`src/rtl/lock_client.sv`:
```
// Accelerator-side initiator for the OmpSsManager lock protocol: sends lock/unlock
// commands, waits for the ACK of lock commands, and retries with a fixed backoff on reject.
module lock_client #(
  parameter int MAX_ACCS       = 16,
  parameter int BACKOFF_CYCLES = 16,
  parameter int MAX_RETRIES    = 0,
  parameter int LOCK_ID_BITS   = 8,
  parameter int ACC_BITS       = (MAX_ACCS > 1) ? $clog2(MAX_ACCS) : 1
) (
  input  logic                    clk,
  input  logic                    rstn,
  input  logic [ACC_BITS-1:0]     acc_id,
  input  logic                    req_valid,
  output logic                    req_ready,
  input  logic                    req_lock,
  input  logic [LOCK_ID_BITS-1:0] req_lock_id,
  output logic                    resp_valid,
  input  logic                    resp_ready,
  output logic                    resp_ok,
  output logic                    lock_held,
  output logic                    ack_err,
  output logic [63:0]             outStream_TDATA,
  output logic                    outStream_TVALID,
  input  logic                    outStream_TREADY,
  output logic [ACC_BITS-1:0]     outStream_TID,
  input  logic [7:0]              inStream_TDATA,
  input  logic                    inStream_TVALID,
  output logic                    inStream_TREADY
);
  // OmpSsManager command / ACK encoding
  localparam int         CMD_TYPE_L      = 0;
  localparam int         CMD_TYPE_H      = 7;
  localparam int         LOCK_ID_L       = 8;
  localparam int         LOCK_ID_H       = LOCK_ID_L + LOCK_ID_BITS - 1;
  localparam logic [7:0] CMD_LOCK_CODE   = 8'h04;
  localparam logic [7:0] CMD_UNLOCK_CODE = 8'h05;
  localparam logic [7:0] ACK_OK_CODE     = 8'h01;
  localparam logic [7:0] ACK_REJECT_CODE = 8'h00;

  localparam int RC_W = (MAX_RETRIES > 0) ? $clog2(MAX_RETRIES + 1) : 1;
  localparam int BO_W = $clog2(BACKOFF_CYCLES + 1);

  typedef enum logic [2:0] {S_IDLE, S_SEND, S_WAIT_ACK, S_BACKOFF, S_RESPOND} state_t;

  state_t                  r_state, w_next;
  logic                    r_lock;
  logic [LOCK_ID_BITS-1:0] r_lock_id;
  logic [RC_W-1:0]         r_retry, w_retry_inc;
  logic [BO_W-1:0]         r_bo;
  logic                    r_resp_ok, r_held, r_err;
  logic                    w_accept, w_unlock_done, w_ack_ok, w_ack_rej, w_ack_bad, w_give_up;

  // retry count saturates instead of wrapping when retrying forever
  assign w_retry_inc = (&r_retry) ? r_retry : r_retry + RC_W'(1);

  always_comb begin
    w_next        = r_state;
    w_accept      = 1'b0;
    w_unlock_done = 1'b0;
    w_ack_ok      = 1'b0;
    w_ack_rej     = 1'b0;
    w_ack_bad     = 1'b0;
    w_give_up     = 1'b0;
    case (r_state)
      S_IDLE: if (req_valid) begin
        w_accept = 1'b1;
        w_next   = S_SEND;
      end
      S_SEND: if (outStream_TREADY) begin
        w_unlock_done = ~r_lock;
        w_next        = r_lock ? S_WAIT_ACK : S_RESPOND;
      end
      S_WAIT_ACK: if (inStream_TVALID) begin
        if (inStream_TDATA == ACK_OK_CODE) begin
          w_ack_ok = 1'b1;
          w_next   = S_RESPOND;
        end else if (inStream_TDATA == ACK_REJECT_CODE) begin
          w_ack_rej = 1'b1;
          w_give_up = (MAX_RETRIES != 0) && (w_retry_inc == RC_W'(MAX_RETRIES));
          w_next    = w_give_up ? S_RESPOND : S_BACKOFF;
        end else begin
          w_ack_bad = 1'b1;
        end
      end
      S_BACKOFF: if (r_bo == BO_W'(1)) w_next = S_SEND;
      S_RESPOND: if (resp_ready) w_next = S_IDLE;
      default:   w_next = S_IDLE;
    endcase
  end

  always_ff @(posedge clk) begin
    if (!rstn) r_state <= S_IDLE;
    else       r_state <= w_next;
  end

  always_ff @(posedge clk) begin
    if (w_accept) begin
      r_lock    <= req_lock;
      r_lock_id <= req_lock_id;
    end
  end

  always_ff @(posedge clk) begin
    if (!rstn) begin
      r_retry   <= '0;
      r_bo      <= '0;
      r_resp_ok <= 1'b0;
      r_held    <= 1'b0;
      r_err     <= 1'b0;
    end else begin
      if (w_accept) r_retry <= '0;
      if (w_unlock_done) begin
        r_held    <= 1'b0;
        r_resp_ok <= 1'b1;
      end
      if (w_ack_ok) begin
        r_held    <= 1'b1;
        r_resp_ok <= 1'b1;
      end
      if (w_ack_rej) begin
        r_retry <= w_retry_inc;
        if (w_give_up) r_resp_ok <= 1'b0;
        else           r_bo      <= BO_W'(BACKOFF_CYCLES);
      end
      if (w_ack_bad) r_err <= 1'b1;
      if (r_state == S_BACKOFF) r_bo <= r_bo - BO_W'(1);
    end
  end

  always_comb begin
    outStream_TDATA                       = '0;
    outStream_TDATA[CMD_TYPE_H:CMD_TYPE_L] = r_lock ? CMD_LOCK_CODE : CMD_UNLOCK_CODE;
    outStream_TDATA[LOCK_ID_H:LOCK_ID_L]   = r_lock_id;
  end

  assign req_ready        = (r_state == S_IDLE);
  assign outStream_TVALID = (r_state == S_SEND);
  assign outStream_TID    = acc_id;
  assign inStream_TREADY  = (r_state == S_WAIT_ACK);
  assign resp_valid       = (r_state == S_RESPOND);
  assign resp_ok          = r_resp_ok;
  assign lock_held        = r_held;
  assign ack_err          = r_err;
endmodule

```
`config.mk`:
```
export PLATFORM = ihp-sg13g2
export DESIGN_NAME = lock_client
export DESIGN_NICKNAME = d
export VERILOG_FILES = /design/src/rtl/lock_client.sv
export SDC_FILE = /design/constraint.sdc
export NUM_CORES = 1
export LEC_CHECK = 0
export ABC_AREA = 1
export BUFFER_PORTS_ARGS = -buffer_cell sg13g2_buf_2
export CAP_MARGIN = 20
export CORE_UTILIZATION = 43
export CTS_BUF_LIST = sg13g2_buf_16
export DETAILED_ROUTE_END_ITERATION = 8
export PLACE_DENSITY_LB_ADDON = 0.05
export SLEW_MARGIN = 40
export SYNTH_ARGS = -nofsm -noshare
export SYNTH_HDL_FRONTEND = slang
export SYNTH_SLANG_ARGS = --single-unit
```
`constraint.sdc`:
```
create_clock -name clk -period 1.1 [get_ports clk]
set_input_delay 0.11 -clock clk [delete_from_list [all_inputs] [get_ports clk]]
set_output_delay 0.11 -clock clk [all_outputs]
set_load 0.1 [all_outputs]
```
Word-level counts from Yosys, hierarchy flattened --
Cells that the tools add are included.
Operators by class: mux-type cells 31, equality and inequality tests 12, $add $sub $neg 1, bitwise operators 1, reductions and logical operators 5
Operator list (count):
- two-way mux 3 bit | 8
- two-way mux 1 bit | 20
- one-hot mux 3 bit (5 select lines) | 1
- two-way mux 5 bit | 2
- == test 8 x 1 -> 1 bit (second input constant) | 1
- zero test 8 bit | 1
- == test 3 x 2 -> 1 bit (second input constant) | 2
- inequality test 2 bit (second input constant) | 3
- AND reduction 6 bit | 1
- == test 5 x 1 -> 1 bit (second input constant) | 1
- subtractor 5 x 1 -> 5 bit (second input constant) | 1
- inequality test 2 x 1 -> 1 bit (second input constant) | 2
- nonzero test 2 bit | 2
- == test 3 x 1 -> 1 bit (second input constant) | 1
- == test 3 bit (second input constant) | 1
- zero test 3 bit | 1
- inequality test 3 x 1 -> 1 bit (second input constant) | 1
- NOT 1 bit | 1
Word-level totals: input bits 27, flip-flop bits (word level) 20, output and inout port bits 75

Logic depth before layout (Yosys ltp) --
Gate-level depths: netlist (run 1).
word-level depth 7, mapped depth 9, mapped depth without buffers 9

Least setup slack after synthesis (run 1) --
OpenSTA, ideal clock, no wires.
path kind reg-to-output, start point reg r_state[0], end point out resp_valid, arrival 1.179 ns, cell stages (with the launch flop) 2, required time 0.990 ns, slack -0.189 ns, cells stage by stage dfrbpq_1 -> nor3_1
Between the ends: longest elaborated chain between the ends 1
RTL lines:
- start, declared | line 45 | state_t r_state, w_next;
- start signal, assigned | line 93 | else r_state <= w_next;
- == test 3 bit | line 140 | assign resp_valid = (r_state == S_RESPOND);
- end, declared | line 17 | output logic resp_valid,
No other way between the ends.

Worst setup path after layout (run 1) --
start point reg r_state[1], end point out inStream_TREADY
Between the ends: longest elaborated chain between the ends 1
RTL lines:
- == test 3 x 2 -> 1 bit | line 139 | assign inStream_TREADY = (r_state == S_WAIT_ACK);
- end, declared | line 28 | output logic inStream_TREADY
No other way between the ends.

==> results of run 1 <==
-- critical path, stage by stage (launching register included) --
cell and delay (ps):
dfrbpq_1 230, nand3_1 150, buf_1 110, inv_2 50, buf_2 220
-- through the flow --
| step | instance area (µm²) | hold slack [ps] | utilization | worst slack, ps |
|---|---|---|---|---|
| finish | 3010 | 150 | 0.610 | 101 |
| global route | 3010 | 145 | 0.610 | 14.7 |
| CTS | 3000 | 143 | 0.609 | 67.1 |
| detailed placement | 2770 | 220 | 0.561 | 9.78 |
| global placement | 2770 | 220 | 0.561 | 38.2 |
| floorplan | 2840 | 196 | - | 76.4 |
-- cell families (layout without fill, tap and decap cells) --
group / count (synthesis) / after routing
AOI/OAI and AO/OA: 15 / 15
and+or+nand+nor: 53 / 53
other: 2 / 75
buffers and inverters: 78 / 66
DFF: 20 / 20
muxes: 8 / 8
-- metal layers --
layer / share of wire / vias to the layer above
Metal3: 0.51 / 0
Metal1: - / 562
Metal2: 0.49 / 406
Metal4: 0 / 0
Metal5: 0 / -
-- power by group --
part	internal (mW)	total, mW	switching (mW)
logic	0.410	1.94	1.53
registers	1.33	1.44	0.109
clock network	0.660	0.887	0.227
total	2.40	4.26	1.86
-- flip-flops by register name, indices dropped and copies added, names as in the netlist --
| register | cells |
|---|---|
| r_state | 3 |
| resp_ok | 1 |
| r_bo | 5 |
| r_lock_id | 8 |
| lock_held | 1 |
| r_lock | 1 |
| ack_err | 1 |
-- cells in the final DEF, fill, tap and decap left out, types with 3 or more instances in the layout --
cell,Yosys,final
a21oi_1,10,10
buf_1,59,3
buf_16,0,5
buf_2,0,40
dfrbpq_1,20,19
inv_1,15,13
inv_2,1,3
mux2_1,8,8
nand2_1,15,15
nand3_1,11,11
nor2_1,10,10
nor2_2,3,3
nor2b_1,3,3
o21ai_1,4,4
tiehi,1,21
tielo,1,54
-- worst max-delay path by stage --
| stage | start | endpoint | slack (ps) | depth (start not counted) |
|---|---|---|---|---|
| 2_1_floorplan | r_state[0] | r_lock_id[0] | 80 | 6 |
| 3_3_place_gp | r_state[0] | r_bo[4] | 40 | 7 |
| 3_5_place_dp | r_state[0] | r_bo[4] | 10 | 7 |
| 4_1_cts | r_state[0] | r_bo[3] | 70 | 7 |
| 5_1_grt | r_state[1] | inStream_TREADY | 10 | 4 |
| 6_report | r_state[1] | inStream_TREADY | 100 | 4 |
-- repair_timing --
item / CTS / global route
pin swaps: 1 / 2
setup endpoints to repair: 1 / 4
endpoints found under the hold margin: 0 / 0
hold buffers: 0 / 0
gates cloned: 0 / 0
gates resized for setup: 0 / 1
setup buffers: 1 / 1
-- area by class of cell --
| class | count | area share |
|---|---|---|
| Multi-Input combinational cell | 76 | 0.252 |
| Timing Repair Buffer | 43 | 0.128 |
| Tie cell | 75 | 0.181 |
| Sequential cell | 20 | 0.326 |
| Clock buffer | 5 | 0.0753 |
| Inverter | 18 | 0.0380 |
==> reports/qor.yml, run 1 <==
run_status:
  status: "finished clean"
global_routing:
  grt_use_metal3: 0.102
  use_metal2: 0.134
  metal4_usage: 0
  grt_max_degree: 9
  grt_pass1_wl_um: 7420
  antenna_found_initial: 0
  grt_use_total: 0.0583
  gr-max-usage-layer: "Metal2"
  overflow: 0
  grt_pass1_vias: 1127
critical_path:
  r2r_start: "r_state[1]"
  end_kind: "output port"
  cp-start-kind: "flip-flop"
  worstPathMaxFanout: 5
  arrival_ps: 890
  worstSetupPathType: "reg -> out"
  worstReg2RegEnd: "r_lock_id[1]"
  rr_worst_depth: 6
  required_ps: 990
  reg2reg_slack_ps: 140
route:
  drt_iter0_markers: 25
  avgRoutedWirePerCell_um: 20.5
  wl_metal3_um: 2490
  drcViolationCount: 0
  ant_nets: 0
  route.layer.metal2.wl_um: 2370
  vias: 968
  drt-vias-per-instance: 4.08
  wl_metal4_um: 0
  routed_wl_um: 4860
  drt_pass1_iterations: 4
floorplanning:
  fp-row-count: 18
  die_w_um: 108
  start_util: 0.466
  coreArea_um2: 4930
  ios: 102
  dieArea_um2: 11700
  die_h_um: 108
  n_tap_cell: 0
sta:
  setup_violations: 0
  final.setup.tns_ps: 0
  fmax_mhz: 1000
  fin_crit_ps: 999
  finalMaxSlewViolations: 0
  rsz0062_at_grt: "no"
  clock_skew_ps: 2.00
  worst_slew_pin_slew_ps: 222
  final-hold-violation-count: 0
  drv_fanout: 0
  fin_crit_sh: 0.908
  max-slew-margin-rel: 0.911
worst_hold_path:
  holdPathEnd: "r_state[0]"
  holdPathStages: 3
  hold_path.class: "in -> reg"
  hold_path_startpoint: "rstn"
logic_synthesis:
  yosysTopAreaCell: "dfrbpq_1"
  synth_comb_area_leader: "buffers and inverters"
  seq_area_frac_synth: 0.426
  yosysMostFrequentCell: "buf_1"
  synthTopCellsByArea: "dfrbpq_1, buf_1, mux2_1, nand2_1, nand3_1"
  synthFlopType: "dfrbpq_1"
  synth_xor_xnor_area_share: 0
  synth_top_area_share: 0.426
  synth.avg_cell_area_um2: 13.1
  postSynthCellCount: 176
  ys_top_cells_by_count: "buf_1, dfrbpq_1, inv_1, nand2_1, nand3_1"
  yosys.area_share.simple: 0.202
  synth_compound_area_frac: 0.0616
  ys_seq_elements: 20
  synthMuxAreaShare: 0.0631
  ys_types: 26
  ys_warn_count: 1
  synth_area_um2: 2300
clock_network:
  cts_buffers: 5
  clk_latency_ps: 130
  cts_root_buffer: "buf_16"
  cts_buffer_depth: 2
  path_clk_slew_ps: 20
  htree_levels: 2
  cts_tree: "built"
  clock-sinks: 20
power_and_ir_drop:
  total_power_mw: 4.26
  power.density_nw_per_um2: 1420
  power.leakage_nw: 136
  ir_drop_mv: 4.97
finish:
  drive_gt1_frac: 0.253
  finalNonFillerCells: 237
  n_fill_cell: 276
  area_growth_pct: 30.9
  final-seq-area_um2: 982
  multi_input_area_um2: 758
  nNetsFinal: 266
  antenna_cells: 0
place:
  placedCellCount: 230
  hpwl_um: 4320
  io_buffers: 38
  place_congestion: 0.571
job:
  drv_cap: 0
Power figures use the tool's default switching activity.
==> inputs of run 2 (changes only) <==
--- a/config.mk
+++ b/config.mk
@@ -5,10 +5,9 @@
 export SDC_FILE = /design/constraint.sdc
 export NUM_CORES = 1
 export LEC_CHECK = 0
-export ABC_AREA = 1
 export BUFFER_PORTS_ARGS = -buffer_cell sg13g2_buf_2
 export CAP_MARGIN = 20
-export CORE_UTILIZATION = 43
+export CORE_UTILIZATION = 42
 export CTS_BUF_LIST = sg13g2_buf_16
 export DETAILED_ROUTE_END_ITERATION = 8
 export PLACE_DENSITY_LB_ADDON = 0.05
==> run 2 against run 1 <==
Utilization shrank 0.97 points; via count shrank 6.1%; largest cell class unchanged; largest power group unchanged; combinational power shrank 9%; fmax shrank 1.5%.
==> reports/qor.yml, run 2 <==
clock_network:
  cts_tree: "built"
  cts-resized-gates: 0
  clk_latency_ps: 130
  path_clk_slew_ps: 20
  htree_levels: 2
  clock-sinks: 20
  cts_root_buffer: "buf_16"
  cts_setup_buffers: 0
  cts_buffer_depth: 2
  cts_buffers: 5
  holdBufCountCts: 0
logic_synthesis:
  synthTopCellsByArea: "dfrbpq_1, buf_1, mux2_1, a21oi_1, nand3_1"
  yosysTopAreaCell: "dfrbpq_1"
  ys_warn_count: 1
  ys_types: 27
  ys_seq_elements: 20
  postSynthCellCount: 154
  yosysMostFrequentCell: "buf_1"
  ys_top_cells_by_count: "buf_1, dfrbpq_1, a21oi_1, mux2_1, nand3_1"
  synth.avg_cell_area_um2: 14.2
  synthFlopType: "dfrbpq_1"
  seq_area_frac_synth: 0.449
  synth_area_um2: 2180
  synth_top_area_share: 0.449
floorplanning:
  die_w_um: 107
  coreArea_um2: 4870
  start_util: 0.448
  dieArea_um2: 11500
  n_tap_cell: 0
  fp-row-count: 18
  die_h_um: 107
  ios: 102
place:
  dp_slack_ps: 98.5
  dpl_cell_area_um2: 2670
  placedCellCount: 209
  io_buffers: 38
  hpwl_um: 4130
  place_congestion: 0.543
sta:
  fmax_mhz: 986
  rsz0062_at_grt: "no"
  max-slew-margin-rel: 0.908
  fin_crit_ps: 1010
  setup_slack_ps: 86.1
  worst_slew_pin_slew_ps: 230
  final-hold-violation-count: 0
  setup_violations: 0
  final.setup.tns_ps: 0
  finalMaxSlewViolations: 0
  fin_crit_sh: 0.922
  drv_fanout: 0
  clock_skew_ps: 1.43
power_and_ir_drop:
  power.leakage_nw: 139
  ir_drop_mv: 12.7
  power.density_nw_per_um2: 1390
global_routing:
  grt_pass1_vias: 996
  antenna_found_initial: 0
  grt_use_total: 0.0531
  grt_pass1_wl_um: 6600
  overflow: 0
  grt_max_degree: 9
finish:
  drive_gt1_frac: 0.253
  antenna_cells: 0
  reg.largest.list: "r_lock_id (8), r_bo (5), r_state (3)"
  final_common_cell: "tielo"
  final_cell_mix: "tielo, buf_2, tiehi"
  top_register: "r_lock_id"
  nNetsFinal: 243
  stdcell_area_um2: 2920
  largest_register_ffs: 8
  finalNonFillerCells: 217
  area_growth_pct: 34.0
route:
  drt_pass1_iterations: 4
  wl_metal4_um: 5
  avgRoutedWirePerCell_um: 21.2
  drt_iter0_markers: 44
  drcViolationCount: 0
  drt-vias-per-instance: 4.19
  ant_nets: 0
  routed_wl_um: 4590
  route.layer.metal2.wl_um: 2530
  wl_metal3_um: 2060
  vias: 909
job:
  drv_cap: 0
critical_path:
  crit_path_start: "r_state[0]"
  required_ps: 1100
  worstPathMaxFanout: 8
  cp-start-kind: "flip-flop"
  worstSetupPathType: "reg -> reg"
  reg2reg_slack_ps: 90
  endpoint: "r_bo[4]"
  worstReg2RegEnd: "r_bo[4]"
  rr_worst_depth: 5
  end_kind: "flip-flop"
  r2r_start: "r_state[0]"
  arrival_ps: 1020
run_status:
  status: "finished clean"
worst_hold_path:
  holdPathStages: 3
  hold_path.class: "in -> reg"
==> run 2: worst min path at each step <==
stage                             to       from
finish                    r_state[1]       rstn
global placement    outStream_TID[0]  acc_id[0]
floorplan                 r_state[1]       rstn
CTS                       r_state[1]       rstn
detailed placement  outStream_TID[0]  acc_id[0]
global route              r_state[1]       rstn
==> run 2: stage by stage <==
| step | total power [mW] | utilization | hold slack [ps] |
|---|---|---|---|
| 6_report | 4.07 | 0.601 | 154 |
| 4_1_cts | 4.08 | 0.600 | 148 |
| 3_5_place_dp | 3.17 | 0.550 | 221 |
| 3_3_place_gp | 3.15 | 0.550 | 221 |
| 2_1_floorplan | 2.96 | - | 196 |
| 5_1_grt | 4.22 | 0.601 | 155 |
==> run 2: kinds of logic after synthesis <==
family          count (synthesis)  synth area share
buf+inv                        67             0.218
simple gates                   39             0.172
mux                             9            0.0749
other cells                     2           0.00666
flops                          20             0.449
compound gates                 16            0.0723
xor+xnor                        1           0.00666
==> run 2: layout make-up <==
type	instances	area (µm²)
Tie cell	75	544
Clock buffer	5	227
Sequential cell	20	985
Fill cell	255	1940
Inverter	7	39.9
Multi-Input combinational cell	65	729
Timing Repair Buffer	42	381
Clock inverter	3	16.3
==> run 2: routing by layer <==
| metal | global-route usage | vias up | share of wire |
|---|---|---|---|
| Metal1 | - | 517 | - |
| Metal2 | 0.131 | 390 | 0.55 |
| Metal3 | 0.0863 | 2 | 0.45 |
| Metal4 | 0 | 0 | 0.0011 |
| Metal5 | 0 | - | 0 |
==> run 2: critical path, cell delays in order, from the launching register on <==
cell	delay, ps
dfrbpq_2	230
nand3b_1	140
or4_1	210
or2_1	130
xor2_1	100
a21oi_1	80
==> run 2: power breakdown <==
group / total (mW) / switching [mW] / internal [mW]
logic: 1.77 / 1.41 / 0.360
clock network: 0.899 / 0.230 / 0.669
registers: 1.39 / 0.0994 / 1.30
==> inputs of run 3 (changes only) <==
--- a/config.mk
+++ b/config.mk
@@ -7,10 +7,12 @@
 export LEC_CHECK = 0
 export BUFFER_PORTS_ARGS = -buffer_cell sg13g2_buf_2
 export CAP_MARGIN = 20
-export CORE_UTILIZATION = 42
+export CORE_UTILIZATION = 45
 export CTS_BUF_LIST = sg13g2_buf_16
 export DETAILED_ROUTE_END_ITERATION = 8
 export PLACE_DENSITY_LB_ADDON = 0.05
+export RECOVER_POWER = 100
+export SETUP_SLACK_MARGIN = 0.15
 export SLEW_MARGIN = 40
 export SYNTH_ARGS = -nofsm -noshare
 export SYNTH_HDL_FRONTEND = slang
==> constraint.sdc (replaced) <==
create_clock -name clk -period 1.28 [get_ports clk]
set_input_delay 0.128 -clock clk [delete_from_list [all_inputs] [get_ports clk]]
set_output_delay 0.128 -clock clk [all_outputs]
set_load 0.1 [all_outputs]
==> run 3 against run 2 <==
Final cell count down 0.46%; global-route usage up 0.48 points; via count up 3.3%; sequential share of layout area up 0.62 points; register-to-register slack better by 110 ps; clock skew down 0.69 ps; final area down 2.0%; critical path depth down 2; die area down 4.5%; hold slack better by 7.0 ps; sequential cell count unchanged; critical endpoint is now inStream_TREADY; largest cell class unchanged.
==> reports/qor.yml, run 3 (synthesis results as in run 2) <==
finish:
  nNetsFinal: 242
  multi_input_area_um2: 717
  reg.largest.list: "r_lock_id (8), r_bo (5), r_state (3)"
  final_cell_mix: "tielo, buf_2, tiehi"
  antenna_cells: 0
  finalNonFillerCells: 216
  top_register: "r_lock_id"
  largest_register_ffs: 8
  final-seq-area_um2: 983
  final_common_cell: "tielo"
  area_growth_pct: 31.4
  drive_gt1_frac: 0.157
  n_fill_cell: 274
floorplanning:
  fp-row-count: 18
  coreArea_um2: 4700
  start_util: 0.464
  die_w_um: 105
  dieArea_um2: 10900
  ios: 102
  die_h_um: 105
  n_tap_cell: 0
sta:
  drv_fanout: 0
  finalMaxSlewViolations: 0
  rsz0062_at_grt: "yes"
  setup_violations: 0
  final-hold-violation-count: 0
  final.setup.tns_ps: 0
  whs_ps: 161
  fmax_mhz: 900
  setup_slack_ps: 168
  fin_crit_sh: 0.868
  worst_slew_pin_slew_ps: 433
  max-slew-margin-rel: 0.827
  fin_crit_ps: 1110
  clock_skew_ps: 0.744
clock_network:
  cts_buffer_depth: 2
  clock-sinks: 20
  holdBufCountCts: 0
  cts_root_buffer: "buf_16"
  path_clk_slew_ps: 20
  cts_buffers: 5
  cts_tree: "built"
  htree_levels: 2
  clk_latency_ps: 130
worst_hold_path:
  hold_path.class: "in -> reg"
global_routing:
  gr-max-usage-layer: "Metal2"
  antenna_found_initial: 0
  metal4_usage: 0
  overflow: 0
  grt_use_total: 0.0579
  grt_max_degree: 9
  use_metal2: 0.150
  grt_pass1_wl_um: 6750
  grt_use_metal3: 0.0892
  grt_pass1_vias: 1013
route:
  ant_nets: 0
  drt-vias-per-instance: 4.35
  vias: 939
  drt_iter0_markers: 46
  drt_pass1_iterations: 4
  drcViolationCount: 0
  routed_wl_um: 4610
  avgRoutedWirePerCell_um: 21.3
critical_path:
  required_ps: 1150
  cp-start-kind: "flip-flop"
  arrival_ps: 980
  end_kind: "output port"
  worstSetupPathType: "reg -> out"
  worstPathMaxFanout: 7
place:
  io_buffers: 38
  placedCellCount: 207
  hpwl_um: 3950
  place_congestion: 0.545
  dp_slack_ps: 239
power_and_ir_drop:
  total_power_mw: 3.43
  ir_drop_mv: 4.23
  power.leakage_nw: 126
  power.density_nw_per_um2: 1200
job:
  drv_cap: 0
run_status:
  status: "finished clean"
==> run 3: cell types whose count changed in the layout (fill, tap and decap cells not counted) <==
cell | before | now
buf_1 | 3 | 19
buf_2 | 38 | 22
and2_1 | 3 | 4
and2_2 | 1 | 0
buf_4 | 1 | 0
dfrbpq_1 | 17 | 18
dfrbpq_2 | 3 | 2
nor2b_1 | 3 | 4
nor2b_2 | 1 | 0
nor3_1 | 0 | 1
nor3_2 | 3 | 2
==> run 3: final cells by class <==
class / instances / share of cell area
clock inverters: 3 / 0.00570
inverters: 7 / 0.0139
repair buffers: 41 / 0.118
tie cells: 75 / 0.190
clock buffers: 5 / 0.0792
multi-input cells: 65 / 0.250
flip-flops and latches: 20 / 0.343
==> run 3: power breakdown <==
group	internal [mW]	switching [mW]
clock network	0.575	0.204
logic	0.247	1.21
registers	1.11	0.0850
total	1.93	1.50
==> run 3: metrics by stage <==
stage               area (µm²)   util
global placement          2660  0.565
CTS                       2900  0.617
finish                    2860  0.609
floorplan                 2750      -
detailed placement        2660  0.565
global route              2860  0.609
==> run 3: worst max-delay path, cell delays in order (launching register included) <==
cell,delay (ps)
dfrbpq_2,220
nor2b_1,160
and2_1,130
buf_1,350
==> run 3: final timing paths <==
path | from | end | slack [ps] | depth (start not counted)
hold reg to reg | resp_ok | resp_ok | 280 | 2
setup reg to reg | r_state[1] | r_bo[3] | 200 | 5
hold / removal | rstn | r_state[1] | 160 | 3
setup / recovery | r_state[1] | inStream_TREADY | 170 | 3
==> run 3: metal layers <==
metal / vias up / wire length (µm)
Metal3: 10 / 2100
Metal1: 514 / -
Metal4: 0 / 25
Metal2: 415 / 2480
Metal5: - / 0
==> run 3: timing repair <==
item | in CTS | in global routing
setup endpoints to repair | 0 | 3
setup buffers | 0 | 1
resized for setup | 0 | 0
